File: config.mk
export PLATFORM = asap7
export DESIGN_NAME = serial_add_ctrl
export DESIGN_NICKNAME = d
export VERILOG_FILES = /design/src/rtl/serial_add_ctrl.sv
export SDC_FILE = /design/constraint.sdc
export NUM_CORES = 1
export LEC_CHECK = 0
export BUFFER_PORTS_ARGS = -buffer_cell BUFx2_ASAP7_75t_R
export CORE_MARGIN = 1
export CORE_UTILIZATION = 50
export CORNER = BC
export CTS_CLUSTER_SIZE = 20
export DETAILED_ROUTE_END_ITERATION = 12
export PLACE_DENSITY = 0.76
export SLEW_MARGIN = 10
export SYNTH_ARGS = -nofsm -noshare
export SYNTH_HDL_FRONTEND = slang
export SYNTH_SLANG_ARGS = --single-unit
export TNS_END_PERCENT = 5
File: constraint.sdc
# times in ps, capacitances in fF
create_clock -name clk -period 130 [get_ports clk]
set_input_delay 19.5 -clock clk [delete_from_list [all_inputs] [get_ports clk]]
set_output_delay 19.5 -clock clk [all_outputs]
set_load 1 [all_outputs]
File: src/rtl/serial_add_ctrl.sv
`default_nettype none
// ============================================================================
// Module   : serial_add_ctrl
// Purpose  : Sequencer for a bit-serial adder: accepts parallel operands,
//            streams them LSB-first, reassembles the sum and final carry.
// Revision : 1.0 - initial release
// ============================================================================
module serial_add_ctrl #(
    parameter int WIDTH = 8
) (
    input  logic             clk,
    input  logic             rst,
    input  logic             start,
    input  logic [WIDTH-1:0] a_in,
    input  logic [WIDTH-1:0] b_in,
    output logic             ready,
    output logic             busy,
    output logic             done,
    output logic [WIDTH-1:0] sum_out,
    output logic             cout_out,
    output logic             add_rst,
    output logic             add_a,
    output logic             add_b,
    input  logic             add_f,
    input  logic             add_cout
);

    localparam int c_CNT_W = $clog2(WIDTH + 1);

    typedef enum logic [2:0] {
        S_IDLE  = 3'd0,
        S_CLEAR = 3'd1,
        S_SHIFT = 3'd2,
        S_DRAIN = 3'd3,
        S_DONE  = 3'd4
    } state_t;

    state_t             r_state;
    state_t             w_next;
    logic [WIDTH-1:0]   r_a_sr;
    logic [WIDTH-1:0]   r_b_sr;
    logic [WIDTH-1:0]   r_sum_sr;
    logic [c_CNT_W-1:0] r_cnt;
    logic               w_last;

    assign w_last = (r_cnt == c_CNT_W'(WIDTH - 1));

    always_ff @(posedge clk) begin
        if (!rst) begin
            r_state  <= S_IDLE;
            r_a_sr   <= '0;
            r_b_sr   <= '0;
            r_sum_sr <= '0;
            r_cnt    <= '0;
            sum_out  <= '0;
            cout_out <= 1'b0;
        end else begin
            r_state <= w_next;
            case (r_state)
                S_IDLE: begin
                    if (start) begin
                        r_a_sr <= a_in;
                        r_b_sr <= b_in;
                    end
                end
                S_CLEAR: begin
                    r_cnt <= '0;
                end
                S_SHIFT: begin
                    r_a_sr <= r_a_sr >> 1;
                    r_b_sr <= r_b_sr >> 1;
                    r_cnt  <= r_cnt + c_CNT_W'(1);
                    // add_f lags the applied bits by one cycle, so nothing is valid at cnt=0
                    if (r_cnt != '0) begin
                        r_sum_sr <= {add_f, r_sum_sr[WIDTH-1:1]};
                    end
                end
                S_DRAIN: begin
                    sum_out  <= {add_f, r_sum_sr[WIDTH-1:1]};
                    cout_out <= add_cout;
                end
                default: ;
            endcase
        end
    end

    always_comb begin
        w_next  = S_IDLE;
        ready   = 1'b0;
        done    = 1'b0;
        add_rst = 1'b0;
        add_a   = 1'b0;
        add_b   = 1'b0;
        case (r_state)
            S_IDLE: begin
                ready   = 1'b1;
                add_rst = 1'b1;
                w_next  = start ? S_CLEAR : S_IDLE;
            end
            S_CLEAR: begin
                add_rst = 1'b1;
                w_next  = S_SHIFT;
            end
            S_SHIFT: begin
                add_a  = r_a_sr[0];
                add_b  = r_b_sr[0];
                w_next = w_last ? S_DRAIN : S_SHIFT;
            end
            S_DRAIN: begin
                w_next = S_DONE;
            end
            S_DONE: begin
                done   = 1'b1;
                w_next = S_IDLE;
            end
            default: w_next = S_IDLE;
        endcase
        // Hold the adder cleared for as long as reset is asserted
        if (!rst) begin
            add_rst = 1'b1;
        end
    end

    assign busy = ~ready;

endmodule
`default_nettype wire
Yosys cells after proc, flatten, opt, wreduce, memory -nomap -nowiden --
Cells that the tools add are included.
Word-level totals: word-level logic and storage cells 36, register bits 40
Operators by class: reductions and logical operators 7, equality and inequality tests 6, muxes and demuxes 14, add/subtract/negate cells 1, bitwise logic cells 1
Operator list (count):
- 8-bit one-hot mux with 2 select lines | 2
- 8-bit two-way mux | 2
- 3-bit one-hot mux with 4 select lines | 1
- 1-bit two-way mux | 8
- 4-bit one-hot mux with 2 select lines | 1
- 3-bit by 2-bit == test with 1-bit output, second input constant | 2
- 4-bit by 1-bit adder with 4-bit output, second input constant | 1
- 4-bit by 3-bit == test with 1-bit output, second input constant | 1
- 2-bit AND reduction | 2
- 2-bit nonzero test | 2
- 4-bit nonzero test | 1
- 3-bit by 1-bit == test with 1-bit output, second input constant | 1
- 3-bit == test, second input constant | 1
- 3-bit zero test | 1
- 2-bit inequality test, second input constant | 1
- 2-bit OR reduction | 1
- 1-bit inverter | 1

Depth between registers and ports, before layout --
Gate-level depths: netlist of run 1.
depth in word-level cells 4, gate-level depth with buffers 6, depth with buffers taken out 3

Worst setup path after synthesis of run 1 --
OpenSTA, ideal clock, no wires.
path type register -> register, from reg r_state[0], to reg r_sum_sr[4], arrival time 141.2 ps, path buffers 1, path slack -21.3 ps, clock period less this slack 151.3 ps, stages on the path, launching flop included 5, library setup time 10.1 ps, cell sequence DFFHQNx1 > NAND2x1 > BUFx3 > NOR3x1 > OA211x2
On the way: word-level cells in the longest chain between the ends 2
Ends and longest elaborated chain:
- start, declared | line 38 | state_t r_state;
- start signal, assigned | line 58 | r_state <= w_next;
- 3-bit by 2-bit == test with 1-bit output | line 59 | case (r_state)
- 2-bit AND reduction (no source line)
- end signal, assigned | line 75 | r_sum_sr <= {add_f, r_sum_sr[WIDTH-1:1]};
- end, declared | line 42 | logic [WIDTH-1:0] r_sum_sr;
Every way passes these cells. A chain may end at the register's enable or synchronous reset.

Final worst setup path of run 1 --
from reg r_state[2], to out add_b
On the way: word-level cells in the longest chain between the ends 2
Ends and longest elaborated chain:
- 3-bit by 2-bit == test with 1-bit output | line 94 | case (r_state)
- 1-bit two-way mux | line 94
- end, declared | line 23 | output logic add_b,
Every way passes these cells.

==> results of run 1 <==
==> cell families after synthesis <==
logic type                after synthesis
xor gates and xnor gates                1
DFF                                    39
AOI/OAI and AO/OA                      56
buffers and inverters                  43
and+or+nand+nor                        71
==> through the flow <==
stage | power [mW] | instances | instance area, um^2 | setup slack [ps]
after global placement | 0.780 | 305 | 34.3 | -17.7
after floorplan | 0.730 | 210 | 29.5 | -18.5
after CTS | 1.12 | 319 | 36.6 | -53.0
after global routing | 1.15 | 319 | 36.7 | -60.6
after detailed placement | 0.782 | 305 | 34.3 | -18.3
final | 1.13 | 319 | 36.7 | -54.8
==> state kept, by name, summed over array words and instances, names as in the netlist <==
signal and flops:
r_cnt 4, r_a_sr 8, r_sum_sr 7, sum_out 8, r_b_sr 8, cout_out 1, r_state 3
==> cell usage after synthesis, drive strengths merged <==
cell and number:
AO21 15, NAND2 17, OA31 2, AOI21 2
AND4 6, AOI221 15, OR4 17, AND5 1
OA21 2, AOI211 3, XOR2 1, DFFHQN 39
NOR3 2, INV 25, OA211 17, OR3 1
NOR2 2, AND2 5, BUF 18, OR2 15
AND3 5
==> power by group <==
part	total (mW)	switching [mW]	internal, mW
Clock	0.344	0.177	0.167
Combinational	0.262	0.132	0.130
Sequential	0.520	0.0203	0.500
Total	1.13	0.329	0.797
==> cells in the final DEF (no fill, tap or decap), drive strengths merged, types with 3 or more instances in the layout <==
master  count
AND4        6
DFFHQN     39
AND2        5
AOI211      3
AND3        5
AO21       15
OA211      17
INV        26
OR2        15
NAND2      17
AOI221     15
OR4        17
BUF        71
==> cell type report <==
cell class | count | area, um^2 | share of cell area
multi-input cells | 128 | 15.3 | 0.417
inverters | 25 | 1.14 | 0.0310
repair buffers | 65 | 6.02 | 0.164
clock buffers | 6 | 0.802 | 0.0219
clock inverters | 2 | 0.394 | 0.0107
flip-flops and latches | 39 | 11.4 | 0.312
well taps | 54 | 1.57 | 0.0429
==> worst register-to-register path, stage delays in order, from the launching register on <==
cell and delay (ps):
DFFHQNx1 52, BUFx6f 17, BUFx6f 12, BUFx6f 11
NAND2x2 15, BUFx6f 24, AO21x1 20, AOI221x1 13
==> worst max path at each step <==
stage                     startpoint          end  depth (start not counted)  slack (ps)
after floorplan           r_state[2]   sum_out[0]                          4         -19
after global placement    r_state[2]  r_sum_sr[7]                          4         -18
after detailed placement  r_state[2]   sum_out[0]                          4         -18
after CTS                 r_state[2]        add_b                          5         -53
after global routing      r_state[2]        add_a                          5         -61
final                     r_state[2]        add_b                          5         -55
==> metal layers <==
layer  track usage  vias up  routed length (um)
M4          0.0278       24                  42
M7               0        -                   0
M3           0.148      106                 266
M6               0        0                   0
M2           0.173     1141                 215
M5          0.0300        0                  24
M1               -      858                   -
==> what timing repair did <==
action | CTS | global route
hold endpoints to repair | 0 | 0
pin swaps | 25 | 15
setup buffers | 6 | 0
resized for setup | 16 | 6
endpoints found under the setup margin | 45 | 51
==> flow_summary.yaml, run 1 <==
status:
  run_status: "finished, violations left"
  failed_checks: "setup timing"
sta:
  tightest_slew_ps: 45.1
  layout_setup_ws_ps: -54.8
  report.final.setup_viol: 45
  min_period_over_period: 1.42
  max_slew_margin: 0.859
  setup_clock_skew_after_layout_ps: 6.09
  worst_hold_slack_ps: 2.87
  tns_setup_ps: -1417
  final-max-slew-violation-count: 0
  final.min_clock_period_ps: 185
  clock.fmax_ghz: 5.41
  finalHoldViolCount: 0
  setup_repair_after_global_routing_missed_its_margin: "true"
clock_network:
  clockBufferDepth: 2
  numCtsBuffers: 5
  hold_buffers: 0
  tritoncts: "built"
  cts.reportedPaths.clkPinSlew_ps: 35
  cts_htree_levels: 2
  clock_tree.root_cell: "BUFx2"
  clock-sinks: 39
  worst_skew_pair.late_latency_ps: 43
global_route:
  pin_count_of_the_biggest_net_entering_global_routing: 20
  grt_overflow: 0
  groute.usage.overall: 0.0774
  vias_in_the_first_global_route: 1999
  global_route_wire_length_before_repair_um: 898
worst_setup_path:
  critical-path-max-stage-delay_ps: 51
  path_delay_family: "flip-flops"
  worstPathRequired_ps: 111
  r2r_start: "r_state[2]"
  critical_path_buf_inv_count: 2
  cp_data_arrival_time_ps: 165
  timing.critical_path.to_type: "output port"
  cp_cell_sequence: "BUFx6f > AND2x4 > NAND2x2 > NOR2x1 > BUFx3"
  rr_endpoint: "r_b_sr[5]"
  setup.worst_path.start_class: "flop"
  reg2reg_setup_slack_ps: -48
  crit_path_max_fanout: 4
  worst-setup-path-type: "reg -> out"
  worst-r2r-cell-count: 7
  worst_path_max_delay_cell: "DFFHQNx1"
yosys:
  syn_inst: 210
  synth_seq_area_share: 0.392
  synth_compound_area_frac: 0.267
  synth.distinct_cells: 26
  yosys-top-cells-area: "DFFHQNx1, AOI221x1, OA211x2"
  ys_warn_count: 1
  post_synth_fa_ha_maj_area_fraction: 0
  synth_nets: 231
  synth.largest_area_cell: "DFFHQNx1"
  combinational_family_with_the_most_area_after_synthesis: "compound AO/OA/AOI/OAI gates"
  simple_gate_share_of_the_synthesized_area: 0.236
  post_synth_instance_area_um2: 29.0
  avgSynthCellArea_um2: 0.138
  synthXorXnorAreaFrac: 0.00552
  yosys_register_bits: 39
  yosys.area.top_type_share: 0.392
min_path:
  endpoint_of_the_worst_hold_timing_path: "r_b_sr[7]"
  worstHoldPathCells: 3
  min_from: "b_in[7]"
  worstHoldPathType: "in -> reg"
routing:
  num_vias: 2129
  drtPass1Iterations: 4
  drc: 0
  wire_length_per_cell_um: 1.72
  route.antenna.remaining_nets: 0
  wl_um: 549
  viasPerCell: 6.67
  detailedRoute.firstIterationViolations: 22
placed_design:
  port-buffer-count: 35
  finalWeightedCongestion: 0.525
  place_hpwl_um: 380
floorplanning:
  die-height_um: 9.62
  top_level_ports: 36
  fp-row-count: 27
  die_area_um2: 92.5
  placeableCoreArea_um2: 55.1
  start_util: 0.527
  fp.dieW_um: 9.62
cells_and_area:
  fillCellCount: 286
  diodes: 0
  layout-drive-gt1-share: 0.472
  final_util: 0.665
  area.growth.synth_to_final_pct: 26.3
  nNetsFinal: 285
power:
  power_density_nw_per_um2: 30700
  ir_drop_v: 0.00786
  leakage_nw: 24.9
flow_run:
  drv_cap: 0
(Power assumes the default switching activity.)
==> inputs of run 2 (changes only) <==
Settings changed: HOLD_SLACK_MARGIN from default to 12.0.
==> run 2 against run 1 <==
The run still ends with setup timing unresolved. Sequential share of layout area is 0.97 points lower. Register-to-register slack hardly changed. First-iteration DRC count is 14% higher. Die area stayed put. Combinational power is 4% higher. Non-clock buffer count is 17 higher. Sequential power hardly changed. Maximum frequency is 0.56% higher. Clock power hardly changed. Critical endpoint unchanged.
==> flow_summary.yaml, run 2 (synthesis gave the netlist of run 1 again) <==
worst_setup_path:
  worstPathRequired_ps: 111
  cp_data_arrival_time_ps: 164
  rr_endpoint: "r_b_sr[5]"
  worst-setup-path-type: "reg -> out"
  reg2reg_setup_slack_ps: -49
  setup.worst_path.start_class: "flop"
  timing.critical_path.to_type: "output port"
  crit_path_start: "r_state[2]"
  crit_path_max_fanout: 4
  worst-r2r-cell-count: 7
  r2r_start: "r_state[2]"
clock_network:
  clockBufferDepth: 2
  cts.reportedPaths.clkPinSlew_ps: 34
  clock_tree.root_cell: "BUFx2"
  tritoncts: "built"
  numCtsBuffers: 5
  cts_htree_levels: 2
  worst_skew_pair.late_latency_ps: 42
  clock-sinks: 39
sta:
  clock.fmax_ghz: 5.44
  layout_setup_ws_ps: -53.8
  worst_hold_slack_ps: 12.6
  max_slew_margin: 0.868
  report.final.setup_viol: 45
  setup_repair_after_global_routing_missed_its_margin: "true"
  final.min_clock_period_ps: 184
  finalHoldViolCount: 0
  min_period_over_period: 1.41
  final-max-slew-violation-count: 0
  setup_clock_skew_after_layout_ps: 5.34
  tightest_slew_ps: 42.2
  tns_setup_ps: -1385
placed_design:
  pre_cts_ws_ps: -18.3
  port-buffer-count: 35
  finalWeightedCongestion: 0.525
  place_area_um2: 34.3
  place_hpwl_um: 380
power:
  report.power.total_mw: 1.14
  power_density_nw_per_um2: 30000
  leakage_nw: 25.5
  ir_drop_v: 0.00825
routing:
  viasPerCell: 6.48
  detailedRoute.firstIterationViolations: 25
  dr_wl_m3_um: 287
  wl_m4_um: 44
  drtPass1Iterations: 3
  drc: 0
  wl_um: 572
  wire_length_per_cell_um: 1.70
  num_vias: 2178
  route.antenna.remaining_nets: 0
  highest-signal-layer: "M5"
  m2_length_um: 219
floorplanning:
  die-height_um: 9.62
  top_level_ports: 36
  start_util: 0.527
  die_area_um2: 92.5
  fp-row-count: 27
  fp.dieW_um: 9.62
  placeableCoreArea_um2: 55.1
cells_and_area:
  leading_cell_types_in_the_layout_fill_and_taps_excluded: "BUFx2, DFFHQNx1, BUFx3, INVx1"
  nNetsFinal: 302
  design_area_um2: 37.8
  layout.cells.most_common: "BUFx2"
  layout-drive-gt1-share: 0.504
  diodes: 0
  area.growth.synth_to_final_pct: 30.4
  largestRegisters: "r_a_sr x8, r_b_sr x8, sum_out x8"
min_path:
  worstHoldPathType: "in -> reg"
  worstHoldPathCells: 3
  min_from: "add_cout"
  endpoint_of_the_worst_hold_timing_path: "cout_out"
global_route:
  vias_in_the_first_global_route: 2128
  pin_count_of_the_biggest_net_entering_global_routing: 20
  groute.usage.overall: 0.0797
  global_route_wire_length_before_repair_um: 925
  grt_overflow: 0
status:
  failed_checks: "setup timing"
  run_status: "finished, violations left"
flow_run:
  drv_cap: 0
run 2: changes by cell type in the layout (fill, tap and decap cells not counted):
cell,before,now
BUFx3,30,26
BUFx2,30,51
run 2: timing repair:
action,in CTS,in global routing
endpoints found under the hold margin,19,0
endpoints found under the setup margin,45,47
setup buffers,6,0
hold buffers,17,0
resized for setup,16,2
pin swaps,25,13
run 2: layer usage:
metal | vias to the layer above | global-route usage
M7 | - | 0
M6 | 0 | 0
M5 | 0 | 0.0272
M4 | 27 | 0.0297
M3 | 112 | 0.166
M2 | 1147 | 0.164
M1 | 892 | -
run 2: critical path, stage by stage (launching register included):
cell      delay [ps]
DFFHQNx1          51
BUFx6f            18
AND2x4            17
NAND2x2           12
NOR2x1             9
BUFx3             14
run 2: final cells by class:
cell class              count  area (um^2)
fillers                   273         17.3
multi-input cells         128         15.3
flip-flops and latches     39         11.4
repair buffers             82         7.20
well taps                  54         1.57
inverters                  25         1.14
clock buffers               6        0.802
clock inverters             2        0.394
run 2: where the power goes:
group          switching [mW]  internal [mW]
clock network           0.177          0.167
registers              0.0203          0.500
logic                   0.135          0.138
run 2: how the worst max path moves through the flow:
stage	end	slack (ps)	cells after the start
after CTS	add_b	-53	5
final	add_b	-54	5
after global routing	add_a	-60	5
after detailed placement	sum_out[0]	-18	4
after global placement	r_sum_sr[7]	-18	4
after floorplan	sum_out[0]	-19	4
run 2: per-stage QoR:
step | utilization | cells
global route | 0.687 | 336
CTS | 0.686 | 336
finish | 0.687 | 336
floorplan | - | 210
detailed placement | 0.622 | 305
global placement | 0.622 | 305
==> inputs of run 3 (changes only) <==
Settings changed: CORE_UTILIZATION 50 to 51, GPL_ROUTABILITY_DRIVEN from default to 0, PLACE_DENSITY 0.76 to 0.77.
==> run 3 against run 2 <==
The flow still finishes with violations (setup timing). Combinational power is essentially flat. Critical path depth shrank 1. Final cell count shrank 0.30%. Total power shrank 6.8%. Routed wire length shrank 4.7%. Clock skew shrank 0.99 ps. First-iteration DRC count grew 120%. Core utilization shrank 1.1 points. Maximum frequency grew 2.6%. Clock-buffer cell count grew 2. Sequential power is essentially flat. Sequential share of layout area grew 0.69 points.
==> flow_summary.yaml, run 3 (synthesis gave the netlist of run 1 again) <==
floorplanning:
  start_util: 0.531
  fp-row-count: 27
  die_area_um2: 91.1
  fp.dieW_um: 9.54
  die-height_um: 9.54
  top_level_ports: 36
  placeableCoreArea_um2: 54.7
sta:
  final.min_clock_period_ps: 179
  setup_clock_skew_after_layout_ps: 4.36
  layout_setup_ws_ps: -49.1
  finalHoldViolCount: 0
  clock.fmax_ghz: 5.58
  final-max-slew-violation-count: 0
  max_slew_margin: 0.862
  tightest_slew_ps: 44.1
  report.final.setup_viol: 45
  setup_repair_after_global_routing_missed_its_margin: "true"
  worst_hold_slack_ps: 14.1
  min_period_over_period: 1.38
worst_setup_path:
  cp_cell_sequence: "BUFx3 > BUFx12f > AO21x1 > BUFx2"
  setup.worst_path.start_class: "flop"
  timing.critical_path.to_type: "output port"
  crit_path_max_fanout: 16
  critical_path_buf_inv_count: 3
  cp_data_arrival_time_ps: 160
  worst-setup-path-type: "reg -> out"
  path_delay_family: "buffers and inverters"
  worst_path_max_delay_cell: "DFFHQNx1"
  critical-path-max-stage-delay_ps: 49
  worstPathRequired_ps: 111
clock_network:
  numCtsBuffers: 5
  clockBufferDepth: 2
  clock_tree.root_cell: "BUFx2"
  tritoncts: "built"
  worst_skew_pair.late_latency_ps: 39
  clock-sinks: 39
  cts_htree_levels: 2
  cts.reportedPaths.clkPinSlew_ps: 26
placed_design:
  placed_cells: 302
  place_hpwl_um: 373
  port-buffer-count: 35
global_route:
  pin_count_of_the_biggest_net_entering_global_routing: 24
  vias_in_the_first_global_route: 2069
  grt_overflow: 0
  groute.usage.overall: 0.0775
  global_route_wire_length_before_repair_um: 896
power:
  p_sw_mw: 0.300
  share_seq_of_total_power: 0.491
  power_switching_share: 0.283
  power_density_nw_per_um2: 28600
  leakage_nw: 24.2
  cellInternalPower_mw: 0.760
  report.power.total_mw: 1.06
  clock_power_share: 0.254
  power_frac_comb: 0.256
  ir_drop_v: 0.00622
routing:
  num_vias: 2225
  viasPerCell: 6.64
  detailedRoute.firstIterationViolations: 56
  wl_um: 545
  wire_length_per_cell_um: 1.63
  drtPass1Iterations: 2
  drc: 0
  route.antenna.remaining_nets: 0
cells_and_area:
  fillCellCount: 263
  leading_cell_types_in_the_layout_fill_and_taps_excluded: "BUFx2, DFFHQNx1, BUFx3, INVx1"
  nNetsFinal: 301
  layout.cells.non_filler: 335
  largestRegisters: "r_a_sr x8, r_b_sr x8, sum_out x8"
  diodes: 0
  layout.cells.most_common: "BUFx2"
  layout-drive-gt1-share: 0.505
  area.growth.synth_to_final_pct: 27.5
status:
  run_status: "finished, violations left"
  failed_checks: "setup timing"
min_path:
  worstHoldPathType: "in -> reg"
flow_run:
  drv_cap: 0
-- run 3: changes by cell type in the layout (fill, tap and decap cells not counted), sizes merged --
| cell | change |
|---|---|
| BUF | +1 |
| CKINVDC | -1 |
| INV | -1 |
-- run 3: final cells by class --
class,instances,area (um^2),share of cell area
multi-input combinational,128,15.4,0.415
sequential,39,11.4,0.309
timing repair buffer,81,6.78,0.183
tap,54,1.57,0.0426
inverter,25,1.11,0.0299
clock buffer,8,0.744,0.0201
-- run 3: timing repair --
action,4_1_cts,5_1_grt
setup buffers,5,4
endpoints found under the setup margin,44,45
pin swaps,5,12
hold endpoints to repair,15,0
resized for setup,7,4
hold buffers,16,0
-- run 3: final timing paths --
kind               from   endpoint  slack (ps)  cells after the start
min reg2reg   r_a_sr[6]  r_a_sr[5]          40                      1
min             b_in[2]  r_b_sr[2]          14                      4
max          r_state[1]    add_rst         -49                      4
max reg2reg  r_state[2]  r_b_sr[2]         -30                      6
-- run 3: routing by layer --
| layer | up-vias | wire (um) | track usage |
|---|---|---|---|
| M7 | - | 0 | 0 |
| M5 | 0 | 11 | 0.0202 |
| M4 | 23 | 48 | 0.0335 |
| M1 | 890 | - | - |
| M2 | 1191 | 220 | 0.177 |
| M6 | 0 | 0 | 0 |
| M3 | 121 | 265 | 0.147 |
-- run 3: worst reg2reg max path, delay by kind of cell (launching register included) --
| kind | cells | stage delay, ps |
|---|---|---|
| AOI/OAI and AO/OA | 2 | 33 |
| buffers and inverters | 3 | 53 |
| DFF | 1 | 46 |
| and+or+nand+nor | 1 | 15 |
-- run 3: metrics by stage --
stage	cell area [um^2]	TNS (ps)	utilization	worst slack, ps
after floorplan	29.5	-562	-	-18.5
after detailed placement	33.8	-490	0.618	-17.0
final	37.0	-1036	0.676	-49.1
after global placement	33.8	-426	0.618	-13.2
after CTS	36.5	-920	0.666	-46.9
after global routing	37.0	-1224	0.676	-54.3
-- run 3: power by group through the flow --
stage	clock network (mW)	logic, mW	registers (mW)
2_1_floorplan	0	0.192	0.538
3_3_place_gp	0	0.236	0.538
3_5_place_dp	0	0.236	0.539
4_1_cts	0.270	0.259	0.520
5_1_grt	0.282	0.282	0.522
6_report	0.269	0.271	0.520
